[src/rtl/tec8_pkg.sv]
// ============================================================================
// tec8_pkg : shared constants, ALU function codes and DBUS source priority
//            for the TEC-8 datapath.
// Revision  : 1.0
// ============================================================================
`default_nettype none

package tec8_pkg;

   // Datapath / address width.
   localparam int DW = 8;

   // 74181 S-codes used by the controller (S_SUB and S_XOR share 0110:
   // arithmetic vs. logic is chosen by M).
   localparam logic [3:0] S_ADD   = 4'b1001;
   localparam logic [3:0] S_SUB   = 4'b0110;
   localparam logic [3:0] S_PASSB = 4'b1010;
   localparam logic [3:0] S_AND   = 4'b1011;
   localparam logic [3:0] S_OR    = 4'b1110;
   localparam logic [3:0] S_XOR   = 4'b0110;
   localparam logic [3:0] S_PASSA = 4'b1111;

   // DBUS driver chosen for the current cycle.
   typedef enum logic [1:0] {
      SRC_NONE = 2'd0,
      SRC_MEM  = 2'd1,
      SRC_ALU  = 2'd2,
      SRC_SW   = 2'd3
   } dbus_src_e;

   // Memory read data outranks the ALU, which outranks the switches.
   function automatic dbus_src_e dbus_src(input logic mbus, input logic abus,
                                          input logic sbus);
      dbus_src_e src;
      src = SRC_NONE;
      if (mbus)      src = SRC_MEM;
      else if (abus) src = SRC_ALU;
      else if (sbus) src = SRC_SW;
      return src;
   endfunction

endpackage

`default_nettype wire

[src/rtl/tec8_alu181.sv]
// ============================================================================
// tec8_alu181 : combinational 74181-style ALU, active-high data convention.
//               Arithmetic mode forms x + y + cin on DW+1 bits so the top
//               bit is the carry; logic mode passes the current C through.
// Revision    : 1.0
// ============================================================================
`default_nettype none

module tec8_alu181
   import tec8_pkg::*;
#(
   parameter int DW = tec8_pkg::DW
) (
   input  logic [DW-1:0] A_i,
   input  logic [DW-1:0] B_i,
   input  logic [3:0]    S_i,
   input  logic          M_i,
   input  logic          CIN_i,   // active-low: 0 adds +1
   input  logic          C_i,     // current carry flag
   output logic [DW-1:0] F_o,
   output logic          CO_o
);

   logic [DW:0]   x;
   logic [DW:0]   y;
   logic [DW:0]   sum;
   logic [DW-1:0] lf;
   logic [DW-1:0] nb;
   logic [DW:0]   ones;

   assign nb   = ~B_i;
   assign ones = {1'b0, {DW{1'b1}}};

   // Arithmetic operand pair; "minus one" terms are an all-ones addend.
   always_comb begin
      x = '0;
      y = '0;
      case (S_i)
         4'b0000: begin x = {1'b0, A_i};        y = '0;                   end
         4'b0001: begin x = {1'b0, A_i | B_i};  y = '0;                   end
         4'b0010: begin x = {1'b0, A_i | nb};   y = '0;                   end
         4'b0011: begin x = '0;                 y = ones;                 end
         4'b0100: begin x = {1'b0, A_i};        y = {1'b0, A_i & nb};     end
         4'b0101: begin x = {1'b0, A_i | B_i};  y = {1'b0, A_i & nb};     end
         S_SUB:   begin x = {1'b0, A_i};        y = {1'b0, nb};           end
         4'b0111: begin x = {1'b0, A_i & nb};   y = ones;                 end
         4'b1000: begin x = {1'b0, A_i};        y = {1'b0, A_i & B_i};    end
         S_ADD:   begin x = {1'b0, A_i};        y = {1'b0, B_i};          end
         4'b1010: begin x = {1'b0, A_i | nb};   y = {1'b0, A_i & B_i};    end
         4'b1011: begin x = {1'b0, A_i & B_i};  y = ones;                 end
         4'b1100: begin x = {1'b0, A_i};        y = {1'b0, A_i};          end
         4'b1101: begin x = {1'b0, A_i | B_i};  y = {1'b0, A_i};          end
         4'b1110: begin x = {1'b0, A_i | nb};   y = {1'b0, A_i};          end
         default: begin x = {1'b0, A_i};        y = ones;                 end
      endcase
   end

   assign sum = x + y + {{DW{1'b0}}, ~CIN_i};

   // Logic-mode function table.
   always_comb begin
      lf = '0;
      case (S_i)
         4'b0000: lf = ~A_i;
         4'b0001: lf = ~(A_i | B_i);
         4'b0010: lf = ~A_i & B_i;
         4'b0011: lf = '0;
         4'b0100: lf = ~(A_i & B_i);
         4'b0101: lf = nb;
         S_XOR:   lf = A_i ^ B_i;
         4'b0111: lf = A_i & nb;
         4'b1000: lf = ~A_i | B_i;
         4'b1001: lf = ~(A_i ^ B_i);
         S_PASSB: lf = B_i;
         S_AND:   lf = A_i & B_i;
         4'b1100: lf = '1;
         4'b1101: lf = A_i | nb;
         S_OR:    lf = A_i | B_i;
         default: lf = A_i;
      endcase
   end

   assign F_o  = M_i ? lf  : sum[DW-1:0];
   assign CO_o = M_i ? C_i : sum[DW];

endmodule

`default_nettype wire

[src/rtl/tec8_datapath.sv]
// ============================================================================
// tec8_datapath : TEC-8 datapath - register file, PC, AR, IR, C/Z flags,
//                 ALU and the internal data bus. State advances on T3 rise.
// Revision      : 1.0
// ============================================================================
`default_nettype none

module tec8_datapath
   import tec8_pkg::*;
#(
   parameter int DW   = tec8_pkg::DW,
   parameter int NREG = 4
) (
   input  logic          T3,
   input  logic          CLR,
   input  logic [3:0]    SEL,
   input  logic          SELCTL,
   input  logic [3:0]    S,
   input  logic          M,
   input  logic          CIN,
   input  logic          ABUS,
   input  logic          SBUS,
   input  logic          MBUS,
   input  logic          DRW,
   input  logic          LPC,
   input  logic          PCINC,
   input  logic          PCADD,
   input  logic          LAR,
   input  logic          ARINC,
   input  logic          LIR,
   input  logic          LDC,
   input  logic          LDZ,
   input  logic          MEMW,
   input  logic [DW-1:0] SD,
   input  logic [DW-1:0] I_RDATA,
   input  logic [DW-1:0] D_RDATA,
   output logic [3:0]    IR,
   output logic          C,
   output logic          Z,
   output logic [DW-1:0] I_ADDR,
   output logic [DW-1:0] D_ADDR,
   output logic [DW-1:0] D_WDATA,
   output logic          D_WE,
   output logic [DW-1:0] DBUS,
   output logic [DW-1:0] PC_Q,
   output logic [DW-1:0] AR_Q,
   output logic [4*DW-1:0] REGS,
   output logic          BUS_ERR
);

   logic [DW-1:0] regs_q [NREG];
   logic [DW-1:0] pc_q,  pc_d;
   logic [DW-1:0] ar_q,  ar_d;
   logic [DW-1:0] ir_q,  ir_d;
   logic          c_q,   c_d;
   logic          z_q,   z_d;
   logic          err_q, err_d;

   logic [1:0]    rd;
   logic [1:0]    rs;
   logic [DW-1:0] alu_f;
   logic          alu_co;
   logic [DW-1:0] bus;
   logic [DW-1:0] pc_off;

   assign rd = SELCTL ? SEL[3:2] : ir_q[3:2];
   assign rs = SELCTL ? SEL[1:0] : ir_q[1:0];

   tec8_alu181 #(.DW(DW)) u_alu (
      .A_i   (regs_q[rd]),
      .B_i   (regs_q[rs]),
      .S_i   (S),
      .M_i   (M),
      .CIN_i (CIN),
      .C_i   (c_q),
      .F_o   (alu_f),
      .CO_o  (alu_co)
   );

   // Single-driver DBUS: pick the highest-priority enabled source.
   always_comb begin
      bus = '0;
      case (dbus_src(MBUS, ABUS, SBUS))
         SRC_MEM: bus = D_RDATA;
         SRC_ALU: bus = alu_f;
         SRC_SW:  bus = SD;
         default: bus = '0;
      endcase
   end

   // Next-state for PC, AR, IR, flags and the sticky bus-conflict flag.
   always_comb begin
      pc_off = PCADD ? {{(DW-4){ir_q[3]}}, ir_q[3:0]} : '0;
      pc_d   = LPC ? bus : pc_q + pc_off + {{(DW-1){1'b0}}, PCINC};
      ar_d   = LAR ? bus : (ARINC ? ar_q + 1'b1 : ar_q);
      ir_d   = LIR ? I_RDATA : ir_q;
      c_d    = LDC ? alu_co : c_q;
      z_d    = LDZ ? (alu_f == '0) : z_q;
      err_d  = err_q | (ABUS & SBUS) | (ABUS & MBUS) | (SBUS & MBUS);
   end

   // Control/flag register update.
   always_ff @(posedge T3 or negedge CLR) begin
      if (!CLR) begin
         pc_q  <= '0;
         ar_q  <= '0;
         ir_q  <= '0;
         c_q   <= 1'b0;
         z_q   <= 1'b0;
         err_q <= 1'b0;
      end else begin
         pc_q  <= pc_d;
         ar_q  <= ar_d;
         ir_q  <= ir_d;
         c_q   <= c_d;
         z_q   <= z_d;
         err_q <= err_d;
      end
   end

   // Register file write from DBUS into R[RD].
   always_ff @(posedge T3 or negedge CLR) begin
      if (!CLR) begin
         for (int i = 0; i < NREG; i++) regs_q[i] <= '0;
      end else if (DRW) begin
         regs_q[rd] <= bus;
      end
   end

   generate
      for (genvar g = 0; g < NREG; g++) begin : g_regs
         assign REGS[g*DW +: DW] = regs_q[g];
      end
   endgenerate

   assign IR      = ir_q[7:4];
   assign C       = c_q;
   assign Z       = z_q;
   assign I_ADDR  = pc_q;
   assign D_ADDR  = ar_q;
   assign D_WDATA = bus;
   assign D_WE    = MEMW;
   assign DBUS    = bus;
   assign PC_Q    = pc_q;
   assign AR_Q    = ar_q;
   assign BUS_ERR = err_q;

endmodule

`default_nettype wire
[config.mk]
export PLATFORM = ihp-sg13g2
export DESIGN_NAME = tec8_datapath
export DESIGN_NICKNAME = d
export VERILOG_FILES = /design/src/rtl/tec8_pkg.sv /design/src/rtl/tec8_alu181.sv /design/src/rtl/tec8_datapath.sv
export SDC_FILE = /design/constraint.sdc
export NUM_CORES = 1
export LEC_CHECK = 0
export ABC_AREA = 1
export BUFFER_PORTS_ARGS = -buffer_cell sg13g2_buf_2
export CAP_MARGIN = 20
export CORE_MARGIN = 20
export CORE_UTILIZATION = 53
export DETAILED_ROUTE_END_ITERATION = 8
export PLACE_DENSITY = 0.83
export SLEW_MARGIN = 10
export SYNTH_ARGS = -nofsm -noshare
export SYNTH_HDL_FRONTEND = slang
export SYNTH_HIERARCHICAL = 1
export SYNTH_SLANG_ARGS = --single-unit
[constraint.sdc]
create_clock -name T3 -period 4.7 [get_ports T3]
set_input_delay 0 -clock T3 [delete_from_list [all_inputs] [get_ports T3]]
set_output_delay 0 -clock T3 [all_outputs]
set_load 0.02 [all_outputs]
==> out/metrics.cfg, run 1 <==
[power_and_ir_drop]
power.switching_w=0.000702
p_leak_nw=352
vdd_ir_drop_max_mv=4.19
p_seq_share_pct=44.3
internal_power_w=0.00140
clockPowerShare_pct=19.4
p_sw_share_pct=33.4
p_comb_share_pct=36.3
p_per_area_nw_per_um2=215

[route]
drt_first_pass_iters=5
post-route-drc-count=0
routed_wl_um=20600
viasPerCell=6.24
drt_iter0_drc=322
vias=4896
ant_nets=0
wl_per_cell_um=26.3

[setup_path]
rr_worst_depth=22
reg2reg_from=ir_q[2]
r2r_setup_slack_ns=1.55
crit_start=ir_q[2]
cp_max_fo=8
cp.arrival_ns=3.30
startpoint_type=register
crit_path_end_kind=output port
worstSetupPathType=register to output port
r2r_end=AR_Q[1]
critPathRequiredTime_ns=4.70
endpoint=D_WDATA[6]

[sta]
drv_fanout=1
rsz0062_at_grt=no
fin_crit_ns=3.30
hold_viol=0
min_period_over_period_pct=70.3
max_clock_freq_mhz=303
fin_tns_setup_ns=0
fin_skew_ns=0.00660
relSlewSlack_pct=68.5
report.final.setup_viol=0
drv_slew=0
worst_pin_slew_ns=0.789

[logic_synthesis]
yosys-top-cells-area=dfrbpq_1 (37%), nand2_1 (9.0%), a21oi_1 (7.2%)
ys_ff_latch=59
yosysWarnings=4
syn_inst=624
syn_area_um2=7910
synthesis.nets=674
ys_seq_area_share_pct=36.6
avgSynthCellArea_um2=12.7
yosysTopAreaCell=dfrbpq_1
synth_flop_cell=dfrbpq_1
synth_top_area_share_pct=36.6
ys_types=31

[flow_run]
cap_violations=0

[global_route]
grt_pass1_wl_um=31700
grt_pass1_vias=4682
grt_max_degree=17
grt_util_all_layers_pct=10.7
overflow=0
antenna_found_initial=0

[finish]
insertedDiodeCount=0
nets=832
area_growth_pct=23.8
fin_cells=785
drive_gt1_share_pct=26.4

[die]
n_tap_cell=0
core_um2=14300
start_util_pct=55.3
die-width_um=162
die_h_um=162
rows=31
die_area_um2=26300
ios=138

[run_status]
violations=fanout limit
status=complete, but fails checks

[place]
port-buffer-count=135
place_inst=739
dp_hpwl_um=16500
gp_congestion=0.607

[clocking]
clock_sinks=59
cts_tree=built
postCtsSetupBuffers=0
cts_buffers=17
path_clk_slew_ns=0.03
clockBufferDepth=2
clk_latency_ns=0.33
htreeDepth=4
clock-root-buffer=buf_4

[worst_hold_path]
hold_class=input pin to output port
hold_path_depth=0
hp-start=MEMW

[per-layer routing]
metal	vias up	GRT usage, %	wire, um
Metal5	-	0	11
Metal4	3	0.349	1360
Metal3	269	16.2	9210
Metal2	2212	27.6	10000
Metal1	2412	-	-
[power by group through the flow]
stage | Combinational, W | Sequential [W] | Clock [W]
6_report | 0.000763 | 0.000932 | 0.000407
5_1_grt | 0.000831 | 0.000946 | 0.000430
4_1_cts | 0.000761 | 0.000933 | 0.000411
3_5_place_dp | 0.000739 | 0.000938 | 0
3_3_place_gp | 0.000720 | 0.000934 | 0
2_1_floorplan | 0.000427 | 0.000974 | 0
[sequential cells by signal, summed over array words and instances (netlist names)]
name and count:
Z 1, I_ADDR 8, AR_Q 8, C 1
BUS_ERR 1, REGS 32, ir_q 8
[how the worst min path moves through the flow]
stage,end,slack [ns]
after floorplan,Z,0.07
after global placement,D_WE,0.00008
after detailed placement,D_WE,0.00008
after CTS,D_WE,0.00008
after global routing,D_WE,0.0002
final,D_WE,0.00002
[timing repair]
action | CTS | global route
resized for setup | 0 | 0
endpoints found under the hold margin | 30 | 0
endpoints found under the setup margin | 0 | 0
hold buffers | 24 | 0
[kinds of logic after synthesis]
logic type	synth area share (%)
DFF	36.6
muxes	2.07
and+or+nand+nor	29.3
buffers and inverters	8.86
AOI/OAI and AO/OA	19.3
xor gates and xnor gates	3.86
[layout make-up]
class                   instances  area [um2]
clock buffers                  17         392
multi-input cells             456        4310
repair buffers                180        1770
flip-flops and latches         59        2890
clock inverters                 5        27.2
inverters                      68         392
fillers                       706        4500
[critical path, cell delays in order, from the launching register on]
cell      delay (ns)
dfrbpq_1        0.19
inv_1           0.05
nor2_1          0.04
nor2b_2         0.11
inv_1           0.12
nor2_1          0.29
a22oi_1         0.17
nand3_1         0.15
nand2_1         0.09
nand2_1         0.05
nand2_1         0.06
nor2b_2         0.07
inv_1           0.04
nand2_1         0.04
nand2_1         0.07
nand2_2         0.05
nand3_1         0.12
nand2_1         0.07
nand2_2         0.06
nand2_2         0.04
nand3_1         0.09
nand3_1         0.07
a21oi_1         0.08
xnor2_1         0.13
a22oi_1         0.11
nor2b_1         0.29
inv_1           0.15
buf_2           0.14
[synthesized netlist by cell type, types with 4 or more instances]
master    count
nand2_1      98
a21oi_1      63
inv_1        62
nor2_1       60
dfrbpq_1     59
o21ai_1      48
buf_1        38
nand3_1      34
a22oi_1      31
nand2_2      25
nor2b_1      19
xnor2_1      14
mux2_1        9
a221oi_1      8
xor2_1        7
nor2_2        6
nor2b_2       6
nand2b_2      5
nand2b_1      4
nor3_1        4
nor3_2        4
[through the flow]
| stage | instance area [um2] | power, W | worst slack, ns | util, % | hold WS, ns |
|---|---|---|---|---|---|
| after floorplan | 7910 | 0.00140 | 2.21 | - | 0.0738 |
| after global placement | 8970 | 0.00165 | 1.85 | 62.8 | 0.0000799 |
| after detailed placement | 8970 | 0.00168 | 1.65 | 62.8 | 0.0000799 |
| after CTS | 9790 | 0.00211 | 1.46 | 68.5 | 0.0000799 |
| after global routing | 9790 | 0.00221 | 1.08 | 68.5 | 0.000203 |
| final | 9790 | 0.00210 | 1.40 | 68.5 | 0.0000158 |
[cells in the final DEF (no fill, tap or decap), types with 7 or more instances in the layout]
cell type,synthesis,routed
a221oi_1,8,8
nor2_1,60,60
mux2_1,9,9
dlygate4sd3_1,0,24
inv_1,62,67
dfrbpq_1,59,59
nand2_1,98,98
nor2b_1,19,19
buf_1,38,21
xnor2_1,14,14
buf_2,2,135
buf_8,0,16
nand2_2,25,25
xor2_1,7,7
nand3_1,34,34
a22oi_1,31,31
o21ai_1,48,48
a21oi_1,63,63
Power figures use the tool's default switching activity.
==> run 2, diff against run 1 <==
==> constraint.sdc (replaced) <==
create_clock -name T3 -period 3.2 [get_ports T3]
set_input_delay 0 -clock T3 [delete_from_list [all_inputs] [get_ports T3]]
set_output_delay 0 -clock T3 [all_outputs]
set_load 0.02 [all_outputs]
==> out/metrics.cfg, run 2 (synthesis gave the netlist of run 1 again) <==
[die]
die_area_um2=26300  ; unchanged
die-width_um=162  ; unchanged
ios=138  ; unchanged
start_util_pct=55.3  ; unchanged
n_tap_cell=0  ; unchanged
rows=31  ; unchanged
die_h_um=162  ; unchanged
core_um2=14300  ; unchanged

[sta]
drv_slew=0  ; unchanged
hold_viol=0  ; unchanged
drv_fanout=1  ; unchanged
worst_pin_slew_ns=0.385  ; was 0.789 ns
fin_crit_ns=3.00
min_period_over_period_pct=93.9
relSlewSlack_pct=84.6  ; was 68.5%
report.final.setup_viol=0  ; unchanged
fin_skew_ns=0.00623  ; was 0.00660 ns
max_clock_freq_mhz=333

[finish]
insertedDiodeCount=0  ; unchanged
drive_gt1_share_pct=26.7  ; was 26.4%
area_growth_pct=26.3  ; was 23.8%
largest_reg_flops=32  ; unchanged
final_cell_mix=buf_2 (136), nand2_1 (98), inv_1 (66), a21oi_1 (63), dfrbpq_1 (59)  ; was buf_2 (135), nand2_1 (98), inv_1 (67), a21oi_1 (63), nor2_1 (60)
fillCellCount=693  ; was 706
fin_cells=809  ; was 785
final_util_pct=69.9  ; was 68.5%
nets=856  ; was 832
mostFrequentLayoutCell=buf_2  ; unchanged

[setup_path]
crit_path_end_kind=output port  ; unchanged
r2r_end=AR_Q[1]  ; unchanged
critPathRequiredTime_ns=3.20  ; was 4.70 ns
endpoint=DBUS[6]  ; was D_WDATA[6]
crit_start=ir_q[0]  ; was ir_q[2]
cp.arrival_ns=3.00  ; was 3.30 ns
cp_max_fo=8  ; unchanged
reg2reg_from=ir_q[0]  ; was ir_q[2]
worstSetupPathType=register to output port  ; unchanged
startpoint_type=register  ; unchanged
rr_worst_depth=20  ; was 22
r2r_setup_slack_ns=0.28  ; was 1.55 ns

[place]
place_inst=744  ; was 739
gp_congestion=0.605  ; was 0.607
dp_hpwl_um=16800  ; was 16,500 um
port-buffer-count=135  ; unchanged

[power_and_ir_drop]
vdd_ir_drop_max_mv=6.03  ; was 4.19 mV
p_leak_nw=340  ; was 352 nW
p_per_area_nw_per_um2=313  ; was 215 nW/um2

[worst_hold_path]
hold_path_depth=0  ; unchanged
hold_class=input pin to output port  ; unchanged

[run_status]
violations=fanout limit  ; unchanged
status=complete, but fails checks  ; unchanged

[global_route]
grt_util_all_layers_pct=11.0  ; was 10.7%
overflow=0  ; unchanged
grt_pass1_wl_um=32800  ; was 31,700 um
grt_pass1_vias=4734  ; was 4,682
antenna_found_initial=0  ; unchanged
grt_max_degree=17  ; unchanged

[route]
routed.top_layer=Metal5  ; unchanged
drt_first_pass_iters=4  ; was 5
post-route-drc-count=0  ; unchanged
vias=5099  ; was 4,896
viasPerCell=6.30  ; was 6.24
wl_metal3_um=9610  ; was 9210 um
routed_wl_um=21500  ; was 20,600 um
drt_iter0_drc=349  ; was 322
ant_nets=0  ; unchanged
wl_per_cell_um=26.6  ; was 26.3 um
wl_metal2_um=10500  ; was 10,000 um
wl_metal4_um=1430  ; was 1360 um

[clocking]
htreeDepth=4  ; unchanged
clock_sinks=59  ; unchanged
clock-root-buffer=buf_4  ; unchanged
cts_buffers=17  ; unchanged
clk_latency_ns=0.33  ; about the same
path_clk_slew_ns=0.03  ; about the same
cts_tree=built  ; unchanged
clockBufferDepth=2  ; unchanged

[flow_run]
cap_violations=0  ; unchanged

[run 2: cell count changes in the layout (fill, tap and decap cells not counted), sizes merged]
cell / previous run / this run
buf: 173 / 197
[run 2: metal layers]
| metal | up-vias | track usage [%] |
|---|---|---|
| Metal3 | 309 | 17.0 |
| Metal5 | - | 0 |
| Metal4 | 2 | 0.366 |
| Metal1 | 2468 | - |
| Metal2 | 2320 | 27.9 |
[run 2: how the worst min path moves through the flow]
stage,start,to,slack [ns]
floorplan,LDZ,Z,0.07
global placement,MEMW,D_WE,0.00008
detailed placement,MEMW,D_WE,0.00008
CTS,MEMW,D_WE,0.00008
global route,MEMW,D_WE,0.0002
finish,MEMW,D_WE,0.00002
[run 2: cell type report]
cell class	count	area [um2]	area share, %
flip-flops and latches	59	2890	28.9
clock inverters	5	27.2	0.272
inverters	68	394	3.94
clock buffers	17	392	3.92
multi-input cells	456	4340	43.5
repair buffers	204	1950	19.5
[run 2: worst max-delay path, stage by stage (launching register included)]
cell	delay, ns
dfrbpq_1	0.19
inv_1	0.06
o21ai_1	0.07
buf_2	0.10
inv_1	0.05
buf_1	0.17
a21oi_1	0.11
a22oi_1	0.22
buf_1	0.13
nand3_1	0.09
nand3_1	0.06
nand2_1	0.05
nand2_1	0.07
nand2b_2	0.11
nand3_1	0.13
nand2_1	0.07
nand2_2	0.06
nand2_2	0.04
nand3_1	0.09
nand3_1	0.07
a21oi_1	0.08
xnor2_1	0.14
a22oi_1	0.12
nor2b_2	0.18
inv_1	0.09
buf_2	0.12
[run 2: per-stage QoR]
step | area, um2 | setup WS, ns | hold WS [ns] | setup TNS [ns] | power (W)
after CTS | 9820 | 0.0440 | 0.0000799 | 0 | 0.00310
after global routing | 9990 | -0.0572 | 0.000203 | -0.174 | 0.00328
after global placement | 9010 | 0.428 | 0.0000799 | 0 | 0.00244
final | 9990 | 0.195 | 0.0000158 | 0 | 0.00313
after detailed placement | 9010 | 0.268 | 0.0000799 | 0 | 0.00248
after floorplan | 7910 | 0.707 | 0.0738 | 0 | 0.00206
[run 2: timing repair]
item | CTS | global route
setup buffers | 0 | 19
hold buffers | 24 | 0
endpoints found under the setup margin | 0 | 21
gates resized for setup | 0 | 8
endpoints found under the hold margin | 30 | 0
[run 2: where the power goes]
group | switching, W | internal, W
sequential | 0.000148 | 0.00123
clock | 0.000214 | 0.000380
combinational | 0.000696 | 0.000461
total | 0.00106 | 0.00207
==> run 3, diff against run 2 <==
--- a/config.mk
+++ b/config.mk
@@ -8,6 +8,7 @@
 export ABC_AREA = 1
 export BUFFER_PORTS_ARGS = -buffer_cell sg13g2_buf_2
 export CAP_MARGIN = 20
+export CORE_ASPECT_RATIO = 0.75
 export CORE_MARGIN = 20
 export CORE_UTILIZATION = 53
 export DETAILED_ROUTE_END_ITERATION = 8
==> out/metrics.cfg, run 3 (synthesis gave the netlist of run 1 again) <==
[run_status]
violations=fanout limit  ; unchanged
status=complete, but fails checks  ; unchanged

[finish]
fin_cells=797  ; was 809
mostFrequentLayoutCell=buf_2  ; unchanged
drive_gt1_share_pct=27.1  ; was 26.7%
nets=844  ; was 856
final_cell_mix=buf_2 (136), nand2_1 (98), inv_1 (67), a21oi_1 (63), dfrbpq_1 (59)  ; was buf_2 (136), nand2_1 (98), inv_1 (66), a21oi_1 (63), dfrbpq_1 (59)
final_util_pct=71.5  ; was 69.9%
area_growth_pct=29.8  ; was 26.3%
largest_reg_flops=32  ; unchanged
insertedDiodeCount=0  ; unchanged

[global_route]
overflow=0  ; unchanged
grt_pass1_wl_um=32400  ; was 32,800 um
grt_util_all_layers_pct=10.7  ; was 11.0%
antenna_found_initial=0  ; unchanged
grt_pass1_vias=4785  ; was 4,734
grt_max_degree=17  ; unchanged

[sta]
max_clock_freq_mhz=340  ; was 333 MHz
fin_crit_ns=2.94  ; was 3.00 ns
min_period_over_period_pct=92.0  ; was 93.9%
relSlewSlack_pct=84.3  ; was 84.6%
drv_fanout=1  ; unchanged
rsz0062_at_grt=no
fin_skew_ns=0.00855  ; was 0.00623 ns
fin_tns_setup_ns=0  ; unchanged
report.final.setup_viol=0  ; unchanged
hold_viol=0  ; unchanged
worst_pin_slew_ns=0.394  ; was 0.385 ns
drv_slew=0  ; unchanged

[setup_path]
r2r_end=AR_Q[7]  ; was AR_Q[1]
worstSetupPathType=register to output port  ; unchanged
crit_path_end_kind=output port  ; unchanged
critPathRequiredTime_ns=3.20  ; about the same
r2r_setup_slack_ns=0.35  ; was 0.28 ns
endpoint=D_WDATA[6]  ; was DBUS[6]
rr_worst_depth=27  ; was 20
startpoint_type=register  ; unchanged
cp.arrival_ns=2.94  ; was 3.00 ns
crit_start=ir_q[2]  ; was ir_q[0]
cp_max_fo=5  ; was 8
reg2reg_from=ir_q[2]  ; was ir_q[0]

[power_and_ir_drop]
p_per_area_nw_per_um2=346  ; was 313 nW/um2
power.switching_w=0.00112  ; was 0.00106 W
p_sw_share_pct=31.4  ; was 33.8%
internal_power_w=0.00243  ; was 0.00207 W
p_seq_share_pct=38.7  ; was 44.0%
vdd_ir_drop_max_mv=16.3  ; was 6.03 mV
p_comb_share_pct=32.3  ; was 37.0%
p_leak_nw=342  ; was 340 nW
clockPowerShare_pct=29.0  ; was 19.0%

[route]
drt_iter0_drc=363  ; was 349
viasPerCell=6.31  ; was 6.30
ant_nets=0  ; unchanged
routed_wl_um=21500  ; about the same
vias=5033  ; was 5,099
post-route-drc-count=0  ; unchanged
wl_per_cell_um=27.0  ; was 26.6 um
drt_first_pass_iters=5  ; was 4

[clocking]
cts_buffers=17  ; unchanged
cts_tree=built  ; unchanged
htreeDepth=4  ; unchanged
clock_sinks=59  ; unchanged
path_clk_slew_ns=0.03  ; about the same
clock-root-buffer=buf_8  ; was buf_4
clk_latency_ns=0.29  ; was 0.33 ns
clockBufferDepth=2  ; unchanged

[die]
rows=27  ; was 31
core_um2=14400  ; was 14,300 um2
n_tap_cell=0  ; unchanged
die-width_um=181  ; was 162 um
die_h_um=146  ; was 162 um
start_util_pct=55.1  ; was 55.3%
ios=138  ; unchanged
die_area_um2=26400  ; was 26,300 um2

[place]
place_inst=743  ; was 744
gp_congestion=0.604  ; was 0.605
dp_hpwl_um=16900  ; was 16,800 um
port-buffer-count=135  ; unchanged

[worst_hold_path]
hold_class=input pin to output port  ; unchanged

[flow_run]
cap_violations=0  ; unchanged

==> run 3: cell types whose count changed in the layout (fill, tap and decap cells not counted), sizes merged <==
cell / delta
dlygate4sd3: -1
buf: -11
==> run 3: power groups by stage <==
stage               sequential [W]  clock (W)  combinational [W]
floorplan                  0.00143          0           0.000627
global placement           0.00137          0            0.00106
detailed placement         0.00138          0            0.00109
CTS                        0.00137    0.00104            0.00113
global route               0.00139    0.00107            0.00124
finish                     0.00138    0.00103            0.00115
==> run 3: cell type report <==
cell class,instances,area [um2]
Clock buffer,17,749
Clock inverter,5,27.2
Fill cell,656,4100
Inverter,68,392
Multi-Input combinational cell,456,4340
Sequential cell,59,2890
Timing Repair Buffer,192,1860
==> run 3: how the worst min path moves through the flow <==
stage                     startpoint  endpoint  slack, ns  cells past startpoint
after global routing            MEMW      D_WE     0.0001                      0
after global placement          MEMW      D_WE    0.00008                      0
final                           MEMW      D_WE    0.00002                      0
after floorplan                  LDZ         Z       0.07                      1
after CTS                       MEMW      D_WE    0.00008                      0
after detailed placement        MEMW      D_WE    0.00008                      0
==> run 3: repair_timing <==
item                                   in CTS  in global routing
gates resized for setup                     1                  6
hold buffers                               23                  0
setup endpoints to repair                   2                 23
setup buffers                               0                  9
endpoints found under the hold margin      23                  0
pin swaps                                   0                  3
==> run 3: per-layer routing <==
layer   share of wire [%]  track usage [%]  wire, um
Metal4                5.1            0.240      1110
Metal5               0.19                0        40
Metal2                 47             24.9     10000
Metal3                 48             18.3     10300
==> run 3: through the flow <==
step	hold WS, ns	total power (W)	setup WS, ns	cell area (um2)
2_1_floorplan	0.0738	0.00206	0.707	7910
3_3_place_gp	0.0000799	0.00243	0.442	9000
3_5_place_dp	0.0000799	0.00247	0.201	9000
4_1_cts	0.0000799	0.00354	0.00740	10200
5_1_grt	0.000136	0.00370	0.00648	10300
6_report	0.0000168	0.00355	0.256	10300
==> run 3: critical path, cell delays in order, from the launching register on <==
cell,delay [ns]
dfrbpq_1,0.19
inv_1,0.05
nor2_1,0.09
nor2b_2,0.09
inv_1,0.12
nor2_2,0.10
a22oi_1,0.09
nand3_1,0.21
o21ai_1,0.20
nor2b_2,0.16
nand2_2,0.06
nand2_2,0.07
nand3_1,0.14
nand2_1,0.07
nand2_2,0.06
nand2_2,0.04
nand3_1,0.10
nand3_1,0.08
a21oi_1,0.08
xnor2_1,0.12
a22oi_1,0.11
nor2b_2,0.19
inv_1,0.10
buf_2,0.12
